Note: the PDK is modified. The flow below ran on IHP SG13G2 with a modified .lib file, in which the cells' delays, pin capacitances and power were randomly rescaled. The results are therefore not those of the original IHP SG13G2. The other PDK files (.lef, .gds, wire RC) are unchanged.

## config.mk

```make
export PLATFORM = ihp-sg13g2
export DESIGN_NAME = dual_issue_decode_flat
export DESIGN_NICKNAME = d
export VERILOG_FILES = /design/src/rtl/decode_pkg.sv /design/src/rtl/dual_issue_decode_if.sv /design/src/rtl/rtype_decoder.sv /design/src/rtl/dual_issue_decode.sv /design/src/flat_wrapper.sv
export SDC_FILE = /design/constraint.sdc
export NUM_CORES = 1
export LEC_CHECK = 0
export BUFFER_PORTS_ARGS = -buffer_cell sg13g2_buf_2
export CORE_UTILIZATION = 56
export CTS_CLUSTER_DIAMETER = 200
export DETAILED_ROUTE_END_ITERATION = 12
export LIB_FILES = /design/modified/sg13g2_stdcell_typ_1p20V_25C.lib
export PLACE_DENSITY_LB_ADDON = 0.05
export SLEW_MARGIN = 0
export SYNTH_ARGS = -nofsm -noshare
export SYNTH_HDL_FRONTEND = slang
export SYNTH_SLANG_ARGS = --single-unit
```

## constraint.sdc

```tcl
create_clock -name clk -period 5.25 [get_ports clk]
set_input_delay 1.05 -clock clk [delete_from_list [all_inputs] [get_ports clk]]
set_output_delay 1.05 -clock clk [all_outputs]
set_load 0.02 [all_outputs]
```

## src/rtl/decode_pkg.sv

```systemverilog
// Shared types and constants for the two-wide RV32I R-type decode stage.
package decode_pkg;

  localparam int XLEN = 32;
  localparam int REGW = 5;

  localparam logic [6:0] OPC_RTYPE = 7'b0110011;

  // ALU operation encoding; ALU_INV marks an empty slot.
  typedef enum logic [3:0] {
    ALU_ADD  = 4'h0,
    ALU_SUB  = 4'h1,
    ALU_SLL  = 4'h2,
    ALU_SLT  = 4'h3,
    ALU_SLTU = 4'h4,
    ALU_XOR  = 4'h5,
    ALU_SRL  = 4'h6,
    ALU_SRA  = 4'h7,
    ALU_OR   = 4'h8,
    ALU_AND  = 4'h9,
    ALU_INV  = 4'hF
  } alu_op_t;

  typedef enum logic [1:0] {
    PAIR  = 2'd0,
    SPLIT = 2'd1,
    DONE  = 2'd2
  } dec_state_t;

  typedef struct packed {
    logic            valid;
    logic [REGW-1:0] rd;
    logic [REGW-1:0] rs1;
    logic [REGW-1:0] rs2;
    alu_op_t         alu_op;
  } slot_t;

  localparam slot_t SLOT_EMPTY = '{valid: 1'b0, rd: 5'd0, rs1: 5'd0, rs2: 5'd0, alu_op: ALU_INV};

endpackage

```

## src/rtl/dual_issue_decode_if.sv

```systemverilog
// Fetch-to-decode bundle: instruction pair in, stall and two issue slots out.
interface dual_issue_decode_if;
  import decode_pkg::*;

  logic [XLEN-1:0] instr1;
  logic [XLEN-1:0] instr2;
  logic            fetch_finish;
  logic            stall;
  logic            s0_valid;
  logic [REGW-1:0] s0_rd;
  logic [REGW-1:0] s0_rs1;
  logic [REGW-1:0] s0_rs2;
  alu_op_t         s0_alu_op;
  logic            s1_valid;
  logic [REGW-1:0] s1_rd;
  logic [REGW-1:0] s1_rs1;
  logic [REGW-1:0] s1_rs2;
  alu_op_t         s1_alu_op;
  logic            illegal;
  logic            done;

  // Fetch side
  modport master (
    output instr1, instr2, fetch_finish,
    input  stall, s0_valid, s0_rd, s0_rs1, s0_rs2, s0_alu_op,
    input  s1_valid, s1_rd, s1_rs1, s1_rs2, s1_alu_op, illegal, done
  );

  // Decode side
  modport slave (
    input  instr1, instr2, fetch_finish,
    output stall, s0_valid, s0_rd, s0_rs1, s0_rs2, s0_alu_op,
    output s1_valid, s1_rd, s1_rs1, s1_rs2, s1_alu_op, illegal, done
  );

endinterface

```

## src/rtl/rtype_decoder.sv

```systemverilog
// Combinational single-word RV32I R-type decoder.
module rtype_decoder
  import decode_pkg::*;
(
  input  logic [XLEN-1:0] word,
  output slot_t           slot,
  output logic            illegal
);

  logic [6:0] opcode_s;
  logic [6:0] funct7_s;
  logic [2:0] funct3_s;
  alu_op_t    op_s;

  assign opcode_s = word[6:0];
  assign funct3_s = word[14:12];
  assign funct7_s = word[31:25];

  // Map {funct7, funct3} onto the ALU op; unsupported combinations yield ALU_INV
  always_comb begin
    op_s = ALU_INV;
    case ({funct7_s, funct3_s})
      {7'h00, 3'h0}: op_s = ALU_ADD;
      {7'h20, 3'h0}: op_s = ALU_SUB;
      {7'h00, 3'h1}: op_s = ALU_SLL;
      {7'h00, 3'h2}: op_s = ALU_SLT;
      {7'h00, 3'h3}: op_s = ALU_SLTU;
      {7'h00, 3'h4}: op_s = ALU_XOR;
      {7'h00, 3'h5}: op_s = ALU_SRL;
      {7'h20, 3'h5}: op_s = ALU_SRA;
      {7'h00, 3'h6}: op_s = ALU_OR;
      {7'h00, 3'h7}: op_s = ALU_AND;
      default:       op_s = ALU_INV;
    endcase
  end

  // Build the slot: bubbles are silent, anything else not R-type is flagged
  always_comb begin
    slot    = SLOT_EMPTY;
    illegal = 1'b0;
    if (word == {XLEN{1'b0}}) begin
      slot    = SLOT_EMPTY;
      illegal = 1'b0;
    end else if ((opcode_s != OPC_RTYPE) || (op_s == ALU_INV)) begin
      slot    = SLOT_EMPTY;
      illegal = 1'b1;
    end else begin
      slot.valid  = 1'b1;
      slot.rd     = word[11:7];
      slot.rs1    = word[19:15];
      slot.rs2    = word[24:20];
      slot.alu_op = op_s;
      illegal     = 1'b0;
    end
  end

endmodule

```

## src/rtl/dual_issue_decode.sv

```systemverilog
// Two-wide decode stage: issues independent pairs together, splits dependent
// pairs over two cycles while stalling fetch, and latches a sticky done.
module dual_issue_decode
  import decode_pkg::*;
(
  input  logic                clk,
  input  logic                rst,
  dual_issue_decode_if.slave  bus
);

  slot_t      dec1_s;
  slot_t      dec2_s;
  logic       ill1_s;
  logic       ill2_s;
  logic       hazard_s;
  logic       stall_s;

  dec_state_t state_r;
  slot_t      hold_r;
  slot_t      slot0_r;
  slot_t      slot1_r;
  logic       illegal_r;
  logic       done_r;

  rtype_decoder u_dec1 (.word(bus.instr1), .slot(dec1_s), .illegal(ill1_s));
  rtype_decoder u_dec2 (.word(bus.instr2), .slot(dec2_s), .illegal(ill2_s));

  // RAW or WAW against a non-zero destination of the older instruction
  assign hazard_s = dec1_s.valid && dec2_s.valid && (dec1_s.rd != 5'd0) &&
                    ((dec2_s.rs1 == dec1_s.rd) || (dec2_s.rs2 == dec1_s.rd) ||
                     (dec2_s.rd == dec1_s.rd));

  // Stall fetch only in the cycle a hazardous pair is first seen
  always_comb begin
    if (rst) begin
      stall_s = 1'b0;
    end else if ((state_r == PAIR) && hazard_s) begin
      stall_s = 1'b1;
    end else begin
      stall_s = 1'b0;
    end
  end

  // Decode FSM with registered slot, illegal and done outputs
  always_ff @(posedge clk) begin
    if (rst) begin
      state_r   <= PAIR;
      hold_r    <= SLOT_EMPTY;
      slot0_r   <= SLOT_EMPTY;
      slot1_r   <= SLOT_EMPTY;
      illegal_r <= 1'b0;
      done_r    <= 1'b0;
    end else begin
      case (state_r)
        PAIR: begin
          slot0_r <= dec1_s;
          if (hazard_s) begin
            slot1_r   <= SLOT_EMPTY;
            hold_r    <= dec2_s;
            illegal_r <= 1'b0;
            state_r   <= SPLIT;
          end else begin
            slot1_r   <= dec2_s;
            hold_r    <= SLOT_EMPTY;
            illegal_r <= ill1_s | ill2_s;
            if (bus.fetch_finish) begin
              state_r <= DONE;
              done_r  <= 1'b1;
            end else begin
              state_r <= PAIR;
            end
          end
        end
        SPLIT: begin
          slot0_r   <= hold_r;
          slot1_r   <= SLOT_EMPTY;
          hold_r    <= SLOT_EMPTY;
          illegal_r <= 1'b0;
          if (bus.fetch_finish) begin
            state_r <= DONE;
            done_r  <= 1'b1;
          end else begin
            state_r <= PAIR;
          end
        end
        DONE: begin
          slot0_r   <= SLOT_EMPTY;
          slot1_r   <= SLOT_EMPTY;
          hold_r    <= SLOT_EMPTY;
          illegal_r <= 1'b0;
          done_r    <= 1'b1;
          state_r   <= DONE;
        end
        default: begin
          slot0_r   <= SLOT_EMPTY;
          slot1_r   <= SLOT_EMPTY;
          hold_r    <= SLOT_EMPTY;
          illegal_r <= 1'b0;
          done_r    <= 1'b0;
          state_r   <= PAIR;
        end
      endcase
    end
  end

  assign bus.stall     = stall_s;
  assign bus.s0_valid  = slot0_r.valid;
  assign bus.s0_rd     = slot0_r.rd;
  assign bus.s0_rs1    = slot0_r.rs1;
  assign bus.s0_rs2    = slot0_r.rs2;
  assign bus.s0_alu_op = slot0_r.alu_op;
  assign bus.s1_valid  = slot1_r.valid;
  assign bus.s1_rd     = slot1_r.rd;
  assign bus.s1_rs1    = slot1_r.rs1;
  assign bus.s1_rs2    = slot1_r.rs2;
  assign bus.s1_alu_op = slot1_r.alu_op;
  assign bus.illegal   = illegal_r;
  assign bus.done      = done_r;

endmodule

```

## src/flat_wrapper.sv

```systemverilog
// flat-port wrapper written by rule: the top's interface ports become plain ports
module dual_issue_decode_flat import decode_pkg::*;
  (clk, rst, bus_instr1, bus_instr2, bus_fetch_finish, bus_stall, bus_s0_valid, bus_s0_rd, bus_s0_rs1, bus_s0_rs2, bus_s0_alu_op, bus_s1_valid, bus_s1_rd, bus_s1_rs1, bus_s1_rs2, bus_s1_alu_op, bus_illegal, bus_done);
  dual_issue_decode_if bus_i ();
  input  logic clk;
  input  logic rst;
  input wire logic [$bits(bus_i.instr1)-1:0] bus_instr1;
  input wire logic [$bits(bus_i.instr2)-1:0] bus_instr2;
  input wire logic [$bits(bus_i.fetch_finish)-1:0] bus_fetch_finish;
  output wire logic [$bits(bus_i.stall)-1:0] bus_stall;
  output wire logic [$bits(bus_i.s0_valid)-1:0] bus_s0_valid;
  output wire logic [$bits(bus_i.s0_rd)-1:0] bus_s0_rd;
  output wire logic [$bits(bus_i.s0_rs1)-1:0] bus_s0_rs1;
  output wire logic [$bits(bus_i.s0_rs2)-1:0] bus_s0_rs2;
  output wire logic [$bits(bus_i.s0_alu_op)-1:0] bus_s0_alu_op;
  output wire logic [$bits(bus_i.s1_valid)-1:0] bus_s1_valid;
  output wire logic [$bits(bus_i.s1_rd)-1:0] bus_s1_rd;
  output wire logic [$bits(bus_i.s1_rs1)-1:0] bus_s1_rs1;
  output wire logic [$bits(bus_i.s1_rs2)-1:0] bus_s1_rs2;
  output wire logic [$bits(bus_i.s1_alu_op)-1:0] bus_s1_alu_op;
  output wire logic [$bits(bus_i.illegal)-1:0] bus_illegal;
  output wire logic [$bits(bus_i.done)-1:0] bus_done;
  assign bus_i.instr1 = bus_instr1;
  assign bus_i.instr2 = bus_instr2;
  assign bus_i.fetch_finish = bus_fetch_finish;
  assign bus_stall = bus_i.stall;
  assign bus_s0_valid = bus_i.s0_valid;
  assign bus_s0_rd = bus_i.s0_rd;
  assign bus_s0_rs1 = bus_i.s0_rs1;
  assign bus_s0_rs2 = bus_i.s0_rs2;
  assign bus_s0_alu_op = bus_i.s0_alu_op;
  assign bus_s1_valid = bus_i.s1_valid;
  assign bus_s1_rd = bus_i.s1_rd;
  assign bus_s1_rs1 = bus_i.s1_rs1;
  assign bus_s1_rs2 = bus_i.s1_rs2;
  assign bus_s1_alu_op = bus_i.s1_alu_op;
  assign bus_illegal = bus_i.illegal;
  assign bus_done = bus_i.done;
  dual_issue_decode u_core (.clk(clk), .rst(rst), .bus(bus_i));
endmodule
```

## ihp-sg13g2_excerpts/config.mk

```make
# Some lines of ihp-sg13g2/config.mk
# The design's config.mk overrides what is set with ?=.
export DONT_USE_CELLS += \
sg13g2_lgcp_1 \
sg13g2_sighold \
sg13g2_slgcp_1 \
sg13g2_dfrbp_2
export IO_PLACER_V ?= Metal2
export IO_PLACER_H ?= Metal3
export MIN_ROUTING_LAYER    ?= Metal2
export MAX_ROUTING_LAYER    ?= Metal5
```

## ihp-sg13g2_excerpts/tech.lef

```lef
# Some lines of ihp-sg13g2/lef/sg13g2_tech.lef
LAYER Metal2
  TYPE ROUTING ;
  DIRECTION VERTICAL ;
  PITCH 0.48 ;
  WIDTH 0.20 ;
END Metal2
LAYER Metal3
  TYPE ROUTING ;
  DIRECTION HORIZONTAL ;
  PITCH 0.42 ;
  WIDTH 0.20 ;
END Metal3
LAYER Metal4
  TYPE ROUTING ;
  DIRECTION VERTICAL ;
  PITCH 0.48 ;
  WIDTH 0.20 ;
END Metal4
LAYER Metal5
  TYPE ROUTING ;
  DIRECTION HORIZONTAL ;
  PITCH 0.42 ;
  WIDTH 0.20 ;
END Metal5
# Some lines of ihp-sg13g2/lef/sg13g2_stdcell.lef
SITE CoreSite
  CLASS CORE ;
  SIZE 0.48 BY 3.78 ;
END CoreSite
```

## ihp-sg13g2_excerpts/setRC.tcl

```tcl
# Some lines of ihp-sg13g2/setRC.tcl
# kohm/um and pF/um, for estimates until the routed wires are extracted.
set_layer_rc -layer Metal2 -resistance 2.53519E-03 -capacitance 1.69121E-04
set_layer_rc -layer Metal3 -resistance 1.54329E-03 -capacitance 1.82832E-04
set_layer_rc -layer Metal4 -resistance 6.31424E-04 -capacitance 1.66454E-04
set_layer_rc -layer Metal5 -resistance 6.84051E-04 -capacitance 8.57431E-05
set_wire_rc -signal -resistance 2.07259E-03 -capacitance 1.73072E-04
set_wire_rc -clock -resistance 2.48603E-03 -capacitance 1.44812E-04
```

## ihp-sg13g2_excerpts/modified/cells.lib

```liberty
/* modified .lib (not the original values) */
/* An excerpt, not the whole library; the values are the modified ones that the flow read. Cells:
   for some kinds of gate, the type with the most instances after synthesis (run 1). Some cells of
   the worst setup path after layout (run 1) are included. Some of that path's arcs have their delay
   table, with only the index points near the path's slews and loads. Where several tables fit an
   arc's edges, the slowest sets its delay; tables that set no delay on this path are left out.
   Further tables are examples, with their first few index points only. Everything else is left out.
   */
/* /design/modified/sg13g2_stdcell_typ_1p20V_25C.lib (modified) */
library (sg13g2_stdcell_typ_1p20V_25C) {
  delay_model : table_lookup;
  capacitive_load_unit (1,pf);
  leakage_power_unit : "1pW";
  time_unit : "1ns";
  voltage_unit : "1V";
  nom_voltage : 1.2;
  power_lut_template (POWER_7x7ds1) {
    variable_1 : input_transition_time;
    variable_2 : total_output_net_capacitance;
  }
  lu_table_template (TIMING_DELAY_7x7ds1) {
    variable_1 : input_net_transition;
    variable_2 : total_output_net_capacitance;
  }
  power_lut_template (passive_POWER_7x1ds1) {
    variable_1 : input_transition_time;
  }
  cell (sg13g2_a221oi_1) {
    area : 14.5152;
    pin (Y) {
      direction : "output";
      function : "!((A1*A2)+(B1*B2)+C1)";
      max_capacitance : 0.3;
      timing () {
        related_pin : "C1";
        timing_sense : negative_unate;
        timing_type : combinational;
        when : "(!A1 * !A2 * B1 * !B2)";
        cell_rise (TIMING_DELAY_7x7ds1) {
          index_1 ("0.3294, 0.6408");
          index_2 ("0.001, 0.0234");
          values ( \
            "0.227749, 0.58722", \
            "0.291966, 0.749605" \
          );
        }
      }
    }
    pin (A1) {
      direction : "input";
      capacitance : 0.00252157;
      rise_capacitance : 0.00250006;
      fall_capacitance : 0.00254307;
    }
    pin (A2) {
      direction : "input";
      capacitance : 0.0025521;
      rise_capacitance : 0.00259315;
      fall_capacitance : 0.00251106;
    }
    pin (B1) {
      direction : "input";
      capacitance : 0.00248585;
      rise_capacitance : 0.00247878;
      fall_capacitance : 0.00249292;
    }
    pin (B2) {
      direction : "input";
      capacitance : 0.0025675;
      rise_capacitance : 0.00262246;
      fall_capacitance : 0.00251255;
    }
    pin (C1) {
      direction : "input";
      capacitance : 0.00242752;
      rise_capacitance : 0.00249336;
      fall_capacitance : 0.00236167;
    }
  }
  cell (sg13g2_a22oi_1) {
    area : 10.8486;
    cell_leakage_power : 95.8169;
    pin (Y) {
      direction : "output";
      function : "!((A1*A2)+(B1*B2))";
      max_capacitance : 0.3;
      internal_power () {
        related_pin : "B2";
        rise_power (POWER_7x7ds1) {
          index_1 ("0.0186, 0.0966");
          index_2 ("0.001, 0.0234");
          values ( \
            "0.00171835, 0.00188061", \
            "0.00154251, 0.00173046" \
          );
        }
      }
    }
    pin (A1) {
      direction : "input";
      capacitance : 0.00263807;
      rise_capacitance : 0.00261848;
      fall_capacitance : 0.00265765;
    }
    pin (A2) {
      direction : "input";
      capacitance : 0.00263134;
      rise_capacitance : 0.002675;
      fall_capacitance : 0.00258768;
    }
    pin (B1) {
      direction : "input";
      capacitance : 0.00258219;
      rise_capacitance : 0.00269879;
      fall_capacitance : 0.0024656;
    }
    pin (B2) {
      direction : "input";
      capacitance : 0.00256308;
      rise_capacitance : 0.00261697;
      fall_capacitance : 0.0025092;
    }
  }
  cell (sg13g2_and2_1) {
    area : 9.072;
    cell_leakage_power : 129.353;
    pin (X) {
      direction : "output";
      function : "(A*B)";
      max_capacitance : 0.3;
      timing () {
        related_pin : "A";
        timing_sense : positive_unate;
        timing_type : combinational;
        cell_rise (TIMING_DELAY_7x7ds1) {
          index_1 ("0.0186, 0.0966, 0.174");
          index_2 ("0.001, 0.0234, 0.039");
          values ( \
            "0.0868497, 0.176957, 0.234208", \
            "0.129018, 0.220401, 0.277552", \
            "0.15669, 0.249155, 0.306603" \
          );
        }
      }
    }
    pin (A) {
      direction : "input";
      capacitance : 0.00251713;
      rise_capacitance : 0.00251893;
      fall_capacitance : 0.00251533;
    }
    pin (B) {
      direction : "input";
      capacitance : 0.00251076;
      rise_capacitance : 0.0025636;
      fall_capacitance : 0.00245791;
    }
  }
  cell (sg13g2_buf_1) {
    area : 7.2576;
    cell_leakage_power : 123.555;
    pin (X) {
      direction : "output";
      function : "A";
      max_capacitance : 0.3;
    }
    pin (A) {
      direction : "input";
      capacitance : 0.00181071;
      rise_capacitance : 0.00183418;
      fall_capacitance : 0.00178724;
    }
  }
  cell (sg13g2_buf_2) {
    area : 9.072;
    pin (X) {
      direction : "output";
      function : "A";
      max_capacitance : 0.6;
      timing () {
        related_pin : "A";
        timing_sense : positive_unate;
        timing_type : combinational;
        cell_fall (TIMING_DELAY_7x7ds1) {
          index_1 ("0.0186, 0.0966, 0.174, 0.3294");
          index_2 ("0.001, 0.0468");
          values ( \
            "0.066542, 0.133599", \
            "0.106088, 0.174562", \
            "0.132088, 0.202639", \
            "0.168769, 0.244506" \
          );
        }
      }
    }
    pin (A) {
      direction : "input";
      capacitance : 0.00209541;
      rise_capacitance : 0.0021304;
      fall_capacitance : 0.00206042;
    }
  }
  cell (sg13g2_dfrbpq_1) {
    area : 48.9888;
    cell_leakage_power : 484.99;
    pin (Q) {
      direction : "output";
      function : "IQ";
      max_capacitance : 0.3;
      timing () {
        related_pin : "CLK";
        timing_sense : non_unate;
        timing_type : rising_edge;
        cell_rise (TIMING_DELAY_7x7ds1) {
          index_1 ("0.0186, 0.0966");
          index_2 ("0.001, 0.0234");
          values ( \
            "0.256352, 0.363352", \
            "0.317968, 0.425911" \
          );
        }
      }
    }
    pin (CLK) {
      direction : "input";
      capacitance : 0.00265889;
      rise_capacitance : 0.00285058;
      fall_capacitance : 0.00243526;
      internal_power () {
        rise_power (passive_POWER_7x1ds1) {
          index_1 ("0.0186, 0.0966");
          values ( \
            "0.0125934, 0.012153" \
          );
        }
      }
    }
    pin (D) {
      direction : "input";
      capacitance : 0.00136284;
      rise_capacitance : 0.00135315;
      fall_capacitance : 0.00137253;
    }
    pin (RESET_B) {
      direction : "input";
      capacitance : 0.00488319;
      rise_capacitance : 0.00489273;
      fall_capacitance : 0.00487524;
    }
    ff (IQ,IQN) {
      clear : "RESET_B'";
      clocked_on : "CLK";
      next_state : "D";
    }
  }
  cell (sg13g2_inv_1) {
    area : 5.4432;
    cell_leakage_power : 44.7323;
    pin (Y) {
      direction : "output";
      function : "!(A)";
      max_capacitance : 0.3;
      timing () {
        related_pin : "A";
        timing_sense : negative_unate;
        timing_type : combinational;
        cell_rise (TIMING_DELAY_7x7ds1) {
          index_1 ("0.0186, 0.0966");
          index_2 ("0.001, 0.0234");
          values ( \
            "0.031464, 0.129892", \
            "0.0609451, 0.19489" \
          );
        }
      }
    }
    pin (A) {
      direction : "input";
      capacitance : 0.00312552;
      rise_capacitance : 0.00318193;
      fall_capacitance : 0.00306912;
    }
  }
  cell (sg13g2_nand2_1) {
    area : 7.2576;
    cell_leakage_power : 51.9972;
    pin (Y) {
      direction : "output";
      function : "!(A*B)";
      max_capacitance : 0.3;
    }
    pin (A) {
      direction : "input";
      capacitance : 0.00297251;
      rise_capacitance : 0.00301547;
      fall_capacitance : 0.00292955;
    }
    pin (B) {
      direction : "input";
      capacitance : 0.00306746;
      rise_capacitance : 0.00318891;
      fall_capacitance : 0.00294601;
    }
  }
  cell (sg13g2_nand3_1) {
    area : 9.072;
    pin (Y) {
      direction : "output";
      function : "!(A*B*C)";
      max_capacitance : 0.3;
      timing () {
        related_pin : "B";
        timing_sense : negative_unate;
        timing_type : combinational;
        cell_fall (TIMING_DELAY_7x7ds1) {
          index_1 ("0.0966, 0.174, 0.3294");
          index_2 ("0.0234, 0.039, 0.0648");
          values ( \
            "0.385902, 0.547606, 0.813932", \
            "0.440477, 0.605003, 0.872269", \
            "0.533752, 0.711052, 0.985899" \
          );
        }
      }
    }
    pin (A) {
      direction : "input";
      capacitance : 0.00296616;
      rise_capacitance : 0.00300321;
      fall_capacitance : 0.00292911;
    }
    pin (B) {
      direction : "input";
      capacitance : 0.00309977;
      rise_capacitance : 0.00320836;
      fall_capacitance : 0.00299119;
    }
    pin (C) {
      direction : "input";
      capacitance : 0.00306855;
      rise_capacitance : 0.00319326;
      fall_capacitance : 0.00294383;
    }
  }
  cell (sg13g2_nor2_1) {
    area : 7.2576;
    cell_leakage_power : 98.679;
    pin (Y) {
      direction : "output";
      function : "!(A+B)";
      max_capacitance : 0.3;
      internal_power () {
        related_pin : "B";
        rise_power (POWER_7x7ds1) {
          index_1 ("0.0186, 0.0966, 0.174");
          index_2 ("0.001, 0.0234, 0.039");
          values ( \
            "0.00156733, 0.00186049, 0.00186224", \
            "0.0015088, 0.00168276, 0.00170768", \
            "0.00161692, 0.00166724, 0.0016806" \
          );
        }
      }
    }
    pin (A) {
      direction : "input";
      capacitance : 0.00252376;
      rise_capacitance : 0.00250011;
      fall_capacitance : 0.00254742;
    }
    pin (B) {
      direction : "input";
      capacitance : 0.00242282;
      rise_capacitance : 0.002484;
      fall_capacitance : 0.00236163;
    }
  }
  cell (sg13g2_nor4_1) {
    area : 10.8864;
    pin (Y) {
      direction : "output";
      function : "!(A+B+C+D)";
      max_capacitance : 0.3;
      timing () {
        related_pin : "C";
        timing_sense : negative_unate;
        timing_type : combinational;
        cell_fall (TIMING_DELAY_7x7ds1) {
          index_1 ("0.3294, 0.6408, 1.263");
          index_2 ("0.001, 0.0234");
          values ( \
            "0.136448, 0.30206", \
            "0.176641, 0.412038", \
            "0.222449, 0.563846" \
          );
        }
      }
    }
    pin (A) {
      direction : "input";
      capacitance : 0.002479;
      rise_capacitance : 0.00245049;
      fall_capacitance : 0.0025075;
    }
    pin (B) {
      direction : "input";
      capacitance : 0.00249249;
      rise_capacitance : 0.00248491;
      fall_capacitance : 0.00250006;
    }
    pin (C) {
      direction : "input";
      capacitance : 0.00246703;
      rise_capacitance : 0.00247852;
      fall_capacitance : 0.00245554;
    }
    pin (D) {
      direction : "input";
      capacitance : 0.00235105;
      rise_capacitance : 0.0024273;
      fall_capacitance : 0.00227481;
    }
  }
  cell (sg13g2_o21ai_1) {
    area : 9.072;
    cell_leakage_power : 164.632;
    pin (Y) {
      direction : "output";
      function : "!((A1+A2)*B1)";
      max_capacitance : 0.3;
      timing () {
        related_pin : "A2";
        timing_sense : negative_unate;
        timing_type : combinational;
        cell_rise (TIMING_DELAY_7x7ds1) {
          index_1 ("0.0186, 0.0966, 0.174, 0.3294");
          index_2 ("0.001, 0.0234");
          values ( \
            "0.0643322, 0.238", \
            "0.0966871, 0.277191", \
            "0.119396, 0.315475", \
            "0.152159, 0.386641" \
          );
        }
      }
    }
    pin (A1) {
      direction : "input";
      capacitance : 0.00360756;
      rise_capacitance : 0.00370667;
      fall_capacitance : 0.00350844;
    }
    pin (A2) {
      direction : "input";
      capacitance : 0.00357444;
      rise_capacitance : 0.00377447;
      fall_capacitance : 0.00337442;
    }
    pin (B1) {
      direction : "input";
      capacitance : 0.0034343;
      rise_capacitance : 0.00353059;
      fall_capacitance : 0.00333801;
    }
  }
  cell (sg13g2_or3_1) {
    area : 12.7008;
    cell_leakage_power : 145.088;
    pin (X) {
      direction : "output";
      function : "(A+B+C)";
      max_capacitance : 0.3;
      timing () {
        related_pin : "A";
        timing_sense : positive_unate;
        timing_type : combinational;
        cell_rise (TIMING_DELAY_7x7ds1) {
          index_1 ("0.0186, 0.0966, 0.174");
          index_2 ("0.001, 0.0234");
          values ( \
            "0.100708, 0.206227", \
            "0.16449, 0.270624", \
            "0.207853, 0.315691" \
          );
        }
      }
    }
    pin (A) {
      direction : "input";
      capacitance : 0.0022051;
      rise_capacitance : 0.00221409;
      fall_capacitance : 0.00219611;
    }
    pin (B) {
      direction : "input";
      capacitance : 0.00214849;
      rise_capacitance : 0.00217972;
      fall_capacitance : 0.00211725;
    }
    pin (C) {
      direction : "input";
      capacitance : 0.00204262;
      rise_capacitance : 0.00212448;
      fall_capacitance : 0.00196076;
    }
  }
  cell (sg13g2_tiehi) {
    area : 7.2576;
    cell_leakage_power : 47.6142;
    pin (L_HI) {
      direction : "output";
      function : "1";
    }
  }
  cell (sg13g2_xnor2_1) {
    area : 14.5152;
    cell_leakage_power : 181.133;
    pin (Y) {
      direction : "output";
      function : "!(A^B)";
      max_capacitance : 0.3;
    }
    pin (A) {
      direction : "input";
      capacitance : 0.00466609;
      rise_capacitance : 0.00469363;
      fall_capacitance : 0.00463854;
    }
    pin (B) {
      direction : "input";
      capacitance : 0.0042233;
      rise_capacitance : 0.00424098;
      fall_capacitance : 0.00420562;
    }
  }
  cell (sg13g2_xor2_1) {
    area : 14.5152;
    pin (X) {
      direction : "output";
      function : "(A^B)";
      max_capacitance : 0.3;
      timing () {
        related_pin : "A";
        timing_sense : positive_unate;
        timing_type : combinational;
        when : "!B";
        cell_fall (TIMING_DELAY_7x7ds1) {
          index_1 ("0.0186, 0.0966, 0.174");
          index_2 ("0.001, 0.0234");
          values ( \
            "0.128856, 0.219309", \
            "0.171376, 0.26332", \
            "0.199954, 0.294445" \
          );
        }
      }
    }
    pin (A) {
      direction : "input";
      capacitance : 0.00476857;
      rise_capacitance : 0.00482533;
      fall_capacitance : 0.00471181;
    }
    pin (B) {
      direction : "input";
      capacitance : 0.00426256;
      rise_capacitance : 0.00432992;
      fall_capacitance : 0.00419519;
    }
  }
}
```

Results with the modified .lib:
* The excerpt's cells in the synthesized netlist (run 1)
** Cells by type
- dfrbpq_1 :: count 64, total area 3135.3 um2
- nor2_1 :: count 39, total area 283.0 um2
- buf_1 :: count 20, total area 145.2 um2
- a22oi_1 :: count 19, total area 206.1 um2
- and2_1 :: count 19, total area 172.4 um2
- inv_1 :: count 19, total area 103.4 um2
- o21ai_1 :: count 16, total area 145.2 um2
- nand2_1 :: count 14, total area 101.6 um2
- nor4_1 :: count 13, total area 141.5 um2
- nand3_1 :: count 8, total area 72.6 um2
- xnor2_1 :: count 7, total area 101.6 um2
- a221oi_1 :: count 3, total area 43.5 um2
- xor2_1 :: count 3, total area 43.5 um2
- or3_1 :: count 3, total area 38.1 um2
- buf_2 :: count 3, total area 27.2 um2
- tiehi :: count 1, total area 7.3 um2
- other types (12) :: count 90, total area 907.2 um2
- total :: count 341, total area 5674.7 um2

* Worst setup path after layout (run 1), arc by arc
With extracted wires. A load is pins plus wire; the timer also models wire resistance, so a delay can differ from the table's value at that load.
** Start of the path
- Kind :: input -> output
- Input arrival :: 1.0500 ns
** Arcs
- buf_2 :: pins A->X, transitions fall->fall, input wire delay 0.0000 ns, input slew 0.0000 ns, fanout 6, load 0.0227 pF, cell delay 0.0886 ns
- xor2_1 :: pins A->X, transitions fall->fall, input wire delay 0.0002 ns, input slew 0.0501 ns, fanout 2, load 0.0105 pF, cell delay 0.1845 ns
- o21ai_1 :: pins A2->Y, transitions fall->rise, input wire delay 0.0001 ns, input slew 0.1228 ns, fanout 3, load 0.0136 pF, cell delay 0.2084 ns
- nand3_1 :: pins B->Y, transitions rise->fall, input wire delay 0.0001 ns, input slew 0.1885 ns, fanout 6, load 0.0234 pF, cell delay 0.4494 ns
- a221oi_1 :: pins C1->Y, transitions fall->rise, input wire delay 0.0003 ns, input slew 0.3791 ns, fanout 1, load 0.0048 pF, cell delay 0.3009 ns
- o21ai_1 :: pins A1->Y, transitions rise->fall, input wire delay 0.0000 ns, input slew 0.2483 ns, fanout 1, load 0.0035 pF, cell delay 0.1262 ns
- a221oi_1 :: pins A2->Y, transitions fall->rise, input wire delay 0.0000 ns, input slew 0.0736 ns, fanout 5, load 0.0187 pF, cell delay 0.4950 ns
- nor4_1 :: pins C->Y, transitions rise->fall, input wire delay 0.0003 ns, input slew 0.4798 ns, fanout 2, load 0.0056 pF, cell delay 0.1972 ns
- buf_2 :: pins A->X, transitions fall->fall, input wire delay 0.0000 ns, input slew 0.1490 ns, fanout 1, load 0.0240 pF, cell delay 0.1585 ns
** End of the path
- Data arrival time :: 3.2603 ns
- Required time :: 4.2000 ns
- Slack :: 0.9397 ns

Results with the modified .lib:
==> results of run 1 <==
==> power breakdown <==
group	switching [mW]	internal, mW
Combinational	0.0345	0.0177
Clock	0.120	0.144
Sequential	0.000675	0.738
Total	0.155	0.899
==> logic make-up (layout without fill, tap and decap cells) <==
| group | count (synthesis) | in the layout | share of synthesized area (%) |
|---|---|---|---|
| simple gates | 174 | 174 | 28.3 |
| other cells | 1 | 64 | 0.128 |
| xor+xnor | 10 | 10 | 2.56 |
| compound gates | 50 | 50 | 8.94 |
| buf+inv | 42 | 165 | 4.86 |
| flops | 64 | 64 | 55.2 |
==> worst max-delay path, cell delays in order <==
cell and delay, ns:
buf_2 0.09, xor2_1 0.18, o21ai_1 0.21, nand3_1 0.45
a221oi_1 0.30, o21ai_1 0.13, a221oi_1 0.49, nor4_1 0.20
buf_2 0.16
==> per-stage QoR <==
stage	std cells	util (%)	area (um2)	hold slack, ns
after floorplan	404	-	6130	0.461
after global placement	510	72.0	7090	0.475
after detailed placement	510	72.0	7090	0.474
after CTS	527	75.9	7490	0.490
after global routing	527	75.9	7490	0.532
final	527	75.9	7490	0.493
==> registers in the layout, summed over array words and instances, names as in the netlist <==
register / cells
u_core.state_r: 2
u_core.bus.s0_rd: 5
u_core.bus.s0_rs1: 5
u_core.bus.s1_rs1: 5
u_core.bus.s0_valid: 1
u_core.bus.s0_alu_op: 4
u_core.bus.s1_valid: 1
u_core.bus.s1_alu_op: 4
u_core.bus.s0_rs2: 5
u_core.bus.s1_rs2: 5
u_core.bus.done: 1
u_core.bus.s1_rd: 5
u_core.hold_r: 20
u_core.bus.illegal: 1
==> cell usage in the layout (no fill, tap or decap), types with 6 or more instances in the layout <==
cell / Yosys / routed
nor2_1: 39 / 39
a21oi_1: 11 / 11
nor4_1: 13 / 13
xnor2_1: 7 / 7
buf_8: 0 / 16
dfrbpq_1: 64 / 64
nand2b_1: 9 / 9
nand3_1: 8 / 8
and2_1: 19 / 19
tiehi: 1 / 64
o21ai_1: 16 / 16
a22oi_1: 19 / 19
buf_1: 20 / 20
inv_1: 19 / 19
nor3_1: 28 / 28
buf_2: 3 / 109
nand2_1: 14 / 14
nor2b_1: 21 / 21
and4_1: 6 / 6
==> cells in the mapped netlist, drive strengths merged <==
cell    instances
dfrbpq         64
nor2           39
nor3           28
buf            23
nor2b          21
a22oi          19
and2           19
inv            19
o21ai          16
nand2          15
nor4           15
a21oi          11
nand2b          9
nand3           8
xnor2           7
and4            6
a221oi          3
and3            3
nand3b          3
nand4           3
or3             3
xor2            3
or2             2
a21o            1
tiehi           1
==> final cells by class <==
type | instances | area, um2 | area share (%)
inverter | 19 | 103 | 1.38
tie | 64 | 464 | 6.20
sequential | 64 | 3140 | 41.9
timing repair buffer | 129 | 1130 | 15.1
multi-input combinational | 234 | 2260 | 30.2
clock buffer | 17 | 392 | 5.24
==> layer usage <==
metal	track usage, %	routed length (um)	up-vias
Metal1	-	-	1529
Metal5	0	0	-
Metal4	0.230	473	0
Metal3	15.0	5780	85
Metal2	22.8	6040	1257
==> how the worst max path moves through the flow <==
stage          slack (ns)         to  cells after the start
5_1_grt              0.72  bus_stall                      9
2_1_floorplan        1.43  bus_stall                      9
3_5_place_dp         0.97  bus_stall                      9
4_1_cts              0.96  bus_stall                      9
3_3_place_gp         1.03  bus_stall                      9
6_report             0.94  bus_stall                      9
==> qor.txt, run 1 <==
Outcome = finished, violations left
Violated checks = fanout limit
Arrival time worst endpoint = 3.26 ns
Hold_sp = u_core.hold_r[19]
Drt total wl = 12.3 mm
Core area = 9860 um2
Crit-path max FO = 6
CP Capture Type = output port
CP startpoint = bus_instr2[14]
R2r setup slk = 3.35 ns
Hold Crit Class = reg2reg
Tightest Pin Transition = 0.480 ns
I/O Pins = 110
Peak VDD IR = 2.36 mV
Setup TNS = 0 ns
R2r startpoint = u_core.state_r[1]
Fillers = 458
Leakage power = 173 nW
DR pass1 iterations = 4
FF-to-FF End = u_core.hold_r[7]
DRC viols = 0
CTS buffer count = 17
Mean Syn Cell Area = 16.6 um2
Area Growth Syn to Fin = 31.9%
Post-synth top area share = 55.2%
Ranking of synthesized cells by area = dfrbpq_1 55%, nor2_1 5.0%, nor3_1 4.5%
Maximum number of pins on one net before global-route repair = 17
Initial antenna violation count = 0
Post-synthesis sequential area ratio = 55.2%
Layout Skew = 0.00381 ns
# setup viols final = 0
Worst slew margin = 80.9%
Cells after synthesis = 341
Tcrit/Tclk final = 82.1%
Final Critical Period = 4.31 ns
GPL Wtd Cong = 0.584
Setup ws final = 0.940 ns
Post-Syn Area = 5680 um2
Cell accounting for the most synthesized area = dfrbpq_1
Root Driver = buf_4
Via Count = 2871
Nets = 596
Worst-Skew Late Latency = 0.33 ns
Starting Density = 57.6%
Remaining global-route overflow = 0
DIE HEIGHT = 136 um
Cell Rows = 26
Vias in the first global route = 2939
Crit start category = input port
H-tree levels = 4
Unrepaired setup endpoints after global routing = false
DR vias/cell = 5.45
#FFs+latches synth = 64
Layout cell share with drive strength beyond 1 = 24.5%
Post-CTS Resized = 0
Max-fanout violation count = 1
Dpl hpwl = 9.92 mm
DRT iter0 DRCs = 205
Crit path kind = in2out
Worst R2R Path Depth = 6
Clock Path Buffers = 2
Clk slew on worst S/H paths = 0.03 ns
Hold Path Stages = 2
Die width = 136 um
# diodes = 0
Tap cells = 0
Worst EP required = 4.20 ns
Pwr Density = 141 nW/um2
Pre-CTS WS = 0.968 ns
TritonCTS clock tree = built
Post-cts hold buffer count = 0
First-pass GRT wire length = 18.7 mm
Maximum Capacitance Violations = 0
Pwr Total = 1.05 mW
CTS sink cnt = 64
Worst Hold Path EP = u_core.bus.s0_valid
Yosys Warn Count = 1
PortBufs = 109
Fin. Hold Viols = 0
Cell variety after synth = 28
Slew Viols, Final = 0
Overall Global Routing Usage = 9.29%
Max Freq = 232 MHz
Total die area = 18400 um2
DR WL/cell = 23.3 um
Setup bufs post-CTS = 0
Post-route ant nets = 0
No activity file was read; power rests on OpenSTA's default activity.
==> run 2, diff against run 1 <==
--- a/config.mk
+++ b/config.mk
@@ -6,7 +6,7 @@
 export NUM_CORES = 1
 export LEC_CHECK = 0
 export BUFFER_PORTS_ARGS = -buffer_cell sg13g2_buf_2
-export CORE_UTILIZATION = 56
+export CORE_UTILIZATION = 52
 export CTS_CLUSTER_DIAMETER = 200
 export DETAILED_ROUTE_END_ITERATION = 12
 export LIB_FILES = /design/modified/sg13g2_stdcell_typ_1p20V_25C.lib
==> constraint.sdc (replaced) <==
create_clock -name clk -period 4 [get_ports clk]
set_input_delay 0.8 -clock clk [delete_from_list [all_inputs] [get_ports clk]]
set_output_delay 0.8 -clock clk [all_outputs]
set_load 0.02 [all_outputs]
Results with the modified .lib:
==> qor.txt, run 2 (synthesized netlist as in run 1, its figures left out) <==
Slew Viols, Final = 0 (unchanged)
Unrepaired setup endpoints after global routing = false
Worst slew margin = 85.4% (+4.5 points)
Worst EP required = 3.20 ns (-1.00 ns)
Tightest Pin Transition = 0.367 ns (-0.113 ns)
Hold_sp = u_core.hold_r[14]
Maximum number of pins on one net before global-route repair = 17 (unchanged)
Combinational power share = 5.0% (about the same)
Commonest non-fill, non-tap cells in the layout = 109 x buf_2, 64 x dfrbpq_1, 64 x tiehi
Worst Path Buf+Inv = 3 (+1)
Slowest stage delay, CP = 0.31 ns (-0.18 ns)
DRT iter0 DRCs = 221 (+7.8%)
Post-cts hold buffer count = 0 (unchanged)
Tap cells = 0 (unchanged)
Nets = 599 (+0.50%)
Clk slew on worst S/H paths = 0.03 ns (about the same)
Max Freq = 275 MHz
Fillers = 517 (+13%)
Core area = 10600 um2 (+7.8%)
Tcrit/Tclk final = 91.0%
Grt Metal3 use = 14.2% (-0.87 points)
Crit path kind = in2out
Finished Layout Cells = 530 (+0.57%)
Final Critical Period = 3.64 ns
Via Count = 2876 (+0.17%)
Initial antenna violation count = 0 (unchanged)
Drt total wl = 12.4 mm (+1.1%)
Worst R2R Path Depth = 6 (unchanged)
DIE HEIGHT = 139 um (+2.8%)
I/O Pins = 110 (unchanged)
Root Driver = buf_4
Worst-Skew Late Latency = 0.33 ns (about the same)
Starting Density = 53.4% (-4.2 points)
CTS sink cnt = 64 (unchanged)
Clock Path Buffers = 2 (unchanged)
Setup ws final = 0.359 ns (-0.581 ns)
H-tree levels = 4 (unchanged)
GPL Wtd Cong = 0.581 (-0.43%)
Pwr Density = 184 nW/um2 (+31%)
Area taken by multi-input logic gates = 2260 um2 (unchanged)
PortBufs = 109 (unchanged)
FF-to-FF End = u_core.hold_r[11]
Most common cell after layout, fill and taps aside = buf_2
Hold Path Stages = 2 (unchanged)
Placed instance count = 513 (+0.59%)
Post-route ant nets = 0 (unchanged)
Crit-path most repeated cell = buf_2
Peak VDD IR = 1.56 mV (-34%)
Worst Hold Path EP = u_core.bus.s0_rd[0]
Grt Metal4 use = 0.0479% (-0.18 points)
R2r setup slk = 2.06 ns (-1.29 ns)
Vias in the first global route = 2864 (-2.6%)
Total die area = 19500 um2 (+5.7%)
Arrival time worst endpoint = 2.84 ns (-0.42 ns)
Layout Skew = 0.00212 ns (-0.00169 ns)
R2r startpoint = u_core.state_r[1]
Critical-path top delay cell = nor4_1
CP Cell Sequence = buf_2 -> nor4_2 -> and3_1 -> nand3_1 -> buf_1 -> o21ai_1 -> a21o_1 -> a221oi_1 -> nor4_1 -> buf_2
Psw = 201 uW (+30%)
Max reg flops = 20 (unchanged)
Area Growth Syn to Fin = 32.3%
Pre-CTS WS = 0.376 ns (-0.592 ns)
Setup bufs post-CTS = 0 (unchanged)
Seq. cell area = 3140 um2 (unchanged)
Global route hottest layer = Metal2
Crit start category = input port
CP delay by family, top = simple AND/OR/NAND/NOR gates
CP Capture Type = output port
Die width = 139 um (+2.8%)
TritonCTS clock tree = built
Max-fanout violation count = 1 (unchanged)
Dpl hpwl = 10.2 mm (+2.4%)
Maximum Capacitance Violations = 0 (unchanged)
Most flop-heavy register = u_core.hold_r
DR pass1 iterations = 4 (unchanged)
CTS buffer count = 17 (unchanged)
Cell Rows = 27 (+3.8%)
Overall Global Routing Usage = 8.95% (-0.34 points)
# diodes = 0 (unchanged)
Setup TNS = 0 ns (unchanged)
Crit-path max FO = 8 (+2)
Remaining global-route overflow = 0 (unchanged)
Fin. Hold Viols = 0 (unchanged)
DR WL/cell = 23.5 um (+0.55%)
Sw Share = 14.5% (-0.14 points)
Layout cell share with drive strength beyond 1 = 24.3% (-0.14 points)
DRC viols = 0 (unchanged)
Post-CTS Resized = 0 (unchanged)
Power Internal = 1.18 mW (+31%)
First-pass GRT wire length = 19.1 mm (+1.9%)
# setup viols final = 0 (unchanged)
Hold Crit Class = reg2reg
DR vias/cell = 5.43 (-0.39%)
Leakage power = 213 nW (+23%)
Outcome = finished, violations left
GR Util Metal2 = 22.6% (-0.20 points)
Clk pwr share = 24.9% (about the same)
Sequential Power Share = 70.2% (about the same)
Violated checks = fanout limit
-- run 2: metal layers --
metal / vias to the layer above / wire length, um / part of all wire [%]
Metal1: 1540 / - / -
Metal2: 1266 / 6360 / 51
Metal4: 2 / 378 / 3.0
Metal5: - / 2 / 0.016
Metal3: 68 / 5690 / 46
-- run 2: worst min-delay path, delay by kind of cell (launching register included) --
family	cells	cell delay [ns]
and+or+nand+nor	1	0.07
DFF	1	0.27
AOI/OAI and AO/OA	1	0.09
-- run 2: how the worst max path moves through the flow --
stage | startpoint | end | slack, ns | cells after the start
after floorplan | bus_instr2[25] | bus_stall | 0.68 | 9
after global placement | bus_instr2[25] | bus_stall | 0.50 | 10
after detailed placement | bus_instr2[25] | bus_stall | 0.38 | 10
after CTS | bus_instr2[25] | bus_stall | 0.37 | 10
after global routing | bus_instr2[25] | bus_stall | 0.15 | 10
final | bus_instr2[25] | bus_stall | 0.36 | 10
-- run 2: final cells by class --
type	count	area share [%]
multi-input combinational	234	30.1
timing repair buffer	132	15.4
inverter	19	1.38
clock buffer	17	5.22
sequential	64	41.8
tie	64	6.19
-- run 2: power groups by stage --
stage               clock network [mW]  logic, mW  registers [mW]
floorplan                            0     0.0332           0.980
global placement                     0     0.0645           0.979
detailed placement                   0     0.0666           0.979
CTS                              0.354     0.0670           0.969
global route                     0.378     0.0779           0.969
finish                           0.344     0.0687           0.969
-- run 2: per-stage QoR --
stage	total power [mW]	cell area, um2	util, %	hold slack (ns)
after global routing	1.42	7510	70.6	0.550
after floorplan	1.01	6130	-	0.461
after global placement	1.04	7120	66.9	0.491
after detailed placement	1.05	7120	66.9	0.498
final	1.38	7510	70.6	0.510
after CTS	1.39	7510	70.6	0.512
==> run 3, diff against run 2 <==
--- a/config.mk
+++ b/config.mk
@@ -9,8 +9,10 @@
 export CORE_UTILIZATION = 52
 export CTS_CLUSTER_DIAMETER = 200
 export DETAILED_ROUTE_END_ITERATION = 12
+export GPL_TIMING_DRIVEN = 0
 export LIB_FILES = /design/modified/sg13g2_stdcell_typ_1p20V_25C.lib
 export PLACE_DENSITY_LB_ADDON = 0.05
+export RECOVER_POWER = 25
 export SLEW_MARGIN = 0
 export SYNTH_ARGS = -nofsm -noshare
 export SYNTH_HDL_FRONTEND = slang
Results with the modified .lib:
==> qor.txt, run 3 (synthesized netlist as in run 1, its figures left out) <==
Worst EP required = 3.20 ns (about the same)
Total die area = 19500 um2 (unchanged)
Post-layout util = 71.3% (+0.70 points)
Post-cts hold buffer count = 0 (unchanged)
DR WL/cell = 24.9 um (+6.2%)
CTS sink cnt = 64 (unchanged)
Cell Rows = 27 (unchanged)
Slew Viols, Final = 0 (unchanged)
Tightest Pin Transition = 0.336 ns (-0.0309 ns)
Post-route ant nets = 0 (unchanged)
Final Critical Period = 3.76 ns (+0.117 ns)
Fin. Hold Viols = 0 (unchanged)
Unrepaired setup endpoints after global routing = false
Most flop-heavy register = u_core.hold_r
# diodes = 0 (unchanged)
TritonCTS clock tree = built
Maximum number of pins on one net before global-route repair = 17 (unchanged)
Crit-path max FO = 6 (-2)
Maximum Capacitance Violations = 0 (unchanged)
First-pass GRT wire length = 21.0 mm (+10%)
Setup ws final = 0.242 ns (-0.117 ns)
# setup viols final = 0 (unchanged)
WL Metal4 = 526 um (+39%)
Drt total wl = 13.5 mm (+9.0%)
Clk slew on worst S/H paths = 0.03 ns (about the same)
Max-fanout violation count = 1 (unchanged)
DIE HEIGHT = 139 um (unchanged)
Fillers = 538 (+4.1%)
Max Freq = 266 MHz (-3.1%)
DRC viols = 0 (unchanged)
Layout cell share with drive strength beyond 1 = 19.1% (-5.2 points)
CTS buffer count = 17 (unchanged)
Core area = 10600 um2 (unchanged)
CP Capture Type = output port
Max reg flops = 20 (unchanged)
Finished Layout Cells = 544 (+2.6%)
Pre-CTS WS = -0.0528 ns (-0.428 ns)
Commonest non-fill, non-tap cells in the layout = 82 x buf_2, 64 x buf_1, 64 x dfrbpq_1, 64 x tiehi, 39 x nor2_1
DR vias/cell = 5.39 (-0.68%)
Routed length on Metal3 = 5.98 mm (+5.0%)
Remaining global-route overflow = 0 (unchanged)
Violated checks = fanout limit
Hold Crit Class = reg2reg
Crit path kind = in2out
Worst slew margin = 86.6% (+1.2 points)
Worst-Skew Late Latency = 0.33 ns (about the same)
I/O Pins = 110 (unchanged)
Tap cells = 0 (unchanged)
Outcome = finished, violations left
Most common cell after layout, fill and taps aside = buf_2
Initial antenna violation count = 0 (unchanged)
Via Count = 2932 (+1.9%)
Vias in the first global route = 3057 (+6.7%)
Leakage power = 204 nW (-4.2%)
Peak VDD IR = 2.38 mV (+52%)
Root Driver = buf_4
Area Growth Syn to Fin = 33.6%
Pwr Total = 1.39 mW (+0.59%)
Starting Density = 53.4% (unchanged)
Arrival time worst endpoint = 2.96 ns (+0.12 ns)
Die width = 139 um (unchanged)
Nets = 613 (+2.3%)
Dpl hpwl = 10.9 mm (+7.2%)
Placed instance count = 522 (+1.8%)
Clock Path Buffers = 2 (unchanged)
DRT iter0 DRCs = 243 (+10%)
Overall Global Routing Usage = 9.82% (+0.87 points)
Crit start category = input port
GPL Wtd Cong = 0.579 (-0.40%)
DR pass1 iterations = 6 (+2)
PortBufs = 103 (-5.5%)
Layout Skew = 0.00329 ns (+0.00117 ns)
Pwr Density = 183 nW/um2 (-0.39%)
Wire length on Metal2 = 7.04 mm (+11%)
H-tree levels = 4 (unchanged)
Tcrit/Tclk final = 94.0% (+2.9 points)
[run 3: worst paths after layout]
kind,from,endpoint,slack [ns],cells after the start
max,bus_instr1[25],bus_stall,0.24,12
min,u_core.hold_r[14],u_core.bus.s0_rd[0],0.50,2
max reg2reg,u_core.state_r[1],u_core.hold_r[11],2.12,7
min reg2reg,u_core.hold_r[14],u_core.bus.s0_rd[0],0.50,2
[run 3: metal layers]
metal	GRT usage [%]	vias up	share of wire, %
Metal1	-	1571	-
Metal2	25.4	1271	52
Metal3	15.0	90	44
Metal4	0.216	0	3.9
Metal5	0	-	0
[run 3: worst max-delay path, stage by stage]
cell and delay (ns):
buf_2 0.07, nor4_2 0.26, and4_1 0.33, and2_1 0.17
buf_1 0.16, a21oi_1 0.17, nor4_2 0.24, a221oi_1 0.14
buf_2 0.15, nor4_2 0.21, buf_2 0.16, buf_2 0.11
[run 3: power breakdown]
| group | total (mW) | internal (mW) | switching, mW |
|---|---|---|---|
| Clock | 0.349 | 0.189 | 0.160 |
| Combinational | 0.0713 | 0.0237 | 0.0475 |
| Sequential | 0.970 | 0.968 | 0.00111 |
| Total | 1.39 | 1.18 | 0.209 |
[run 3: final cells by class]
| type | count | area [um2] | share of cell area [%] |
|---|---|---|---|
| clock buffer | 17 | 392 | 5.17 |
| sequential | 64 | 3140 | 41.3 |
| tie | 64 | 464 | 6.13 |
| buffer | 23 | 172 | 2.27 |
| multi-input combinational | 234 | 2280 | 30.1 |
| timing repair buffer | 123 | 1040 | 13.7 |
| inverter | 19 | 103 | 1.36 |
[run 3: timing repair]
item / 4_1_cts / 5_1_grt
resized for setup: 0 / 2
pin swaps: 2 / 2
endpoints found under the setup margin: 1 / 1
setup buffers: 2 / 3
[run 3: through the flow]
step | hold slack, ns | instance area [um2] | TNS (ns)
6_report | 0.504 | 7580 | 0
5_1_grt | 0.549 | 7580 | 0
4_1_cts | 0.498 | 7580 | 0
2_1_floorplan | 0.461 | 6130 | 0
3_5_place_dp | 0.488 | 7180 | -0.0528
3_3_place_gp | 0.495 | 7070 | 0
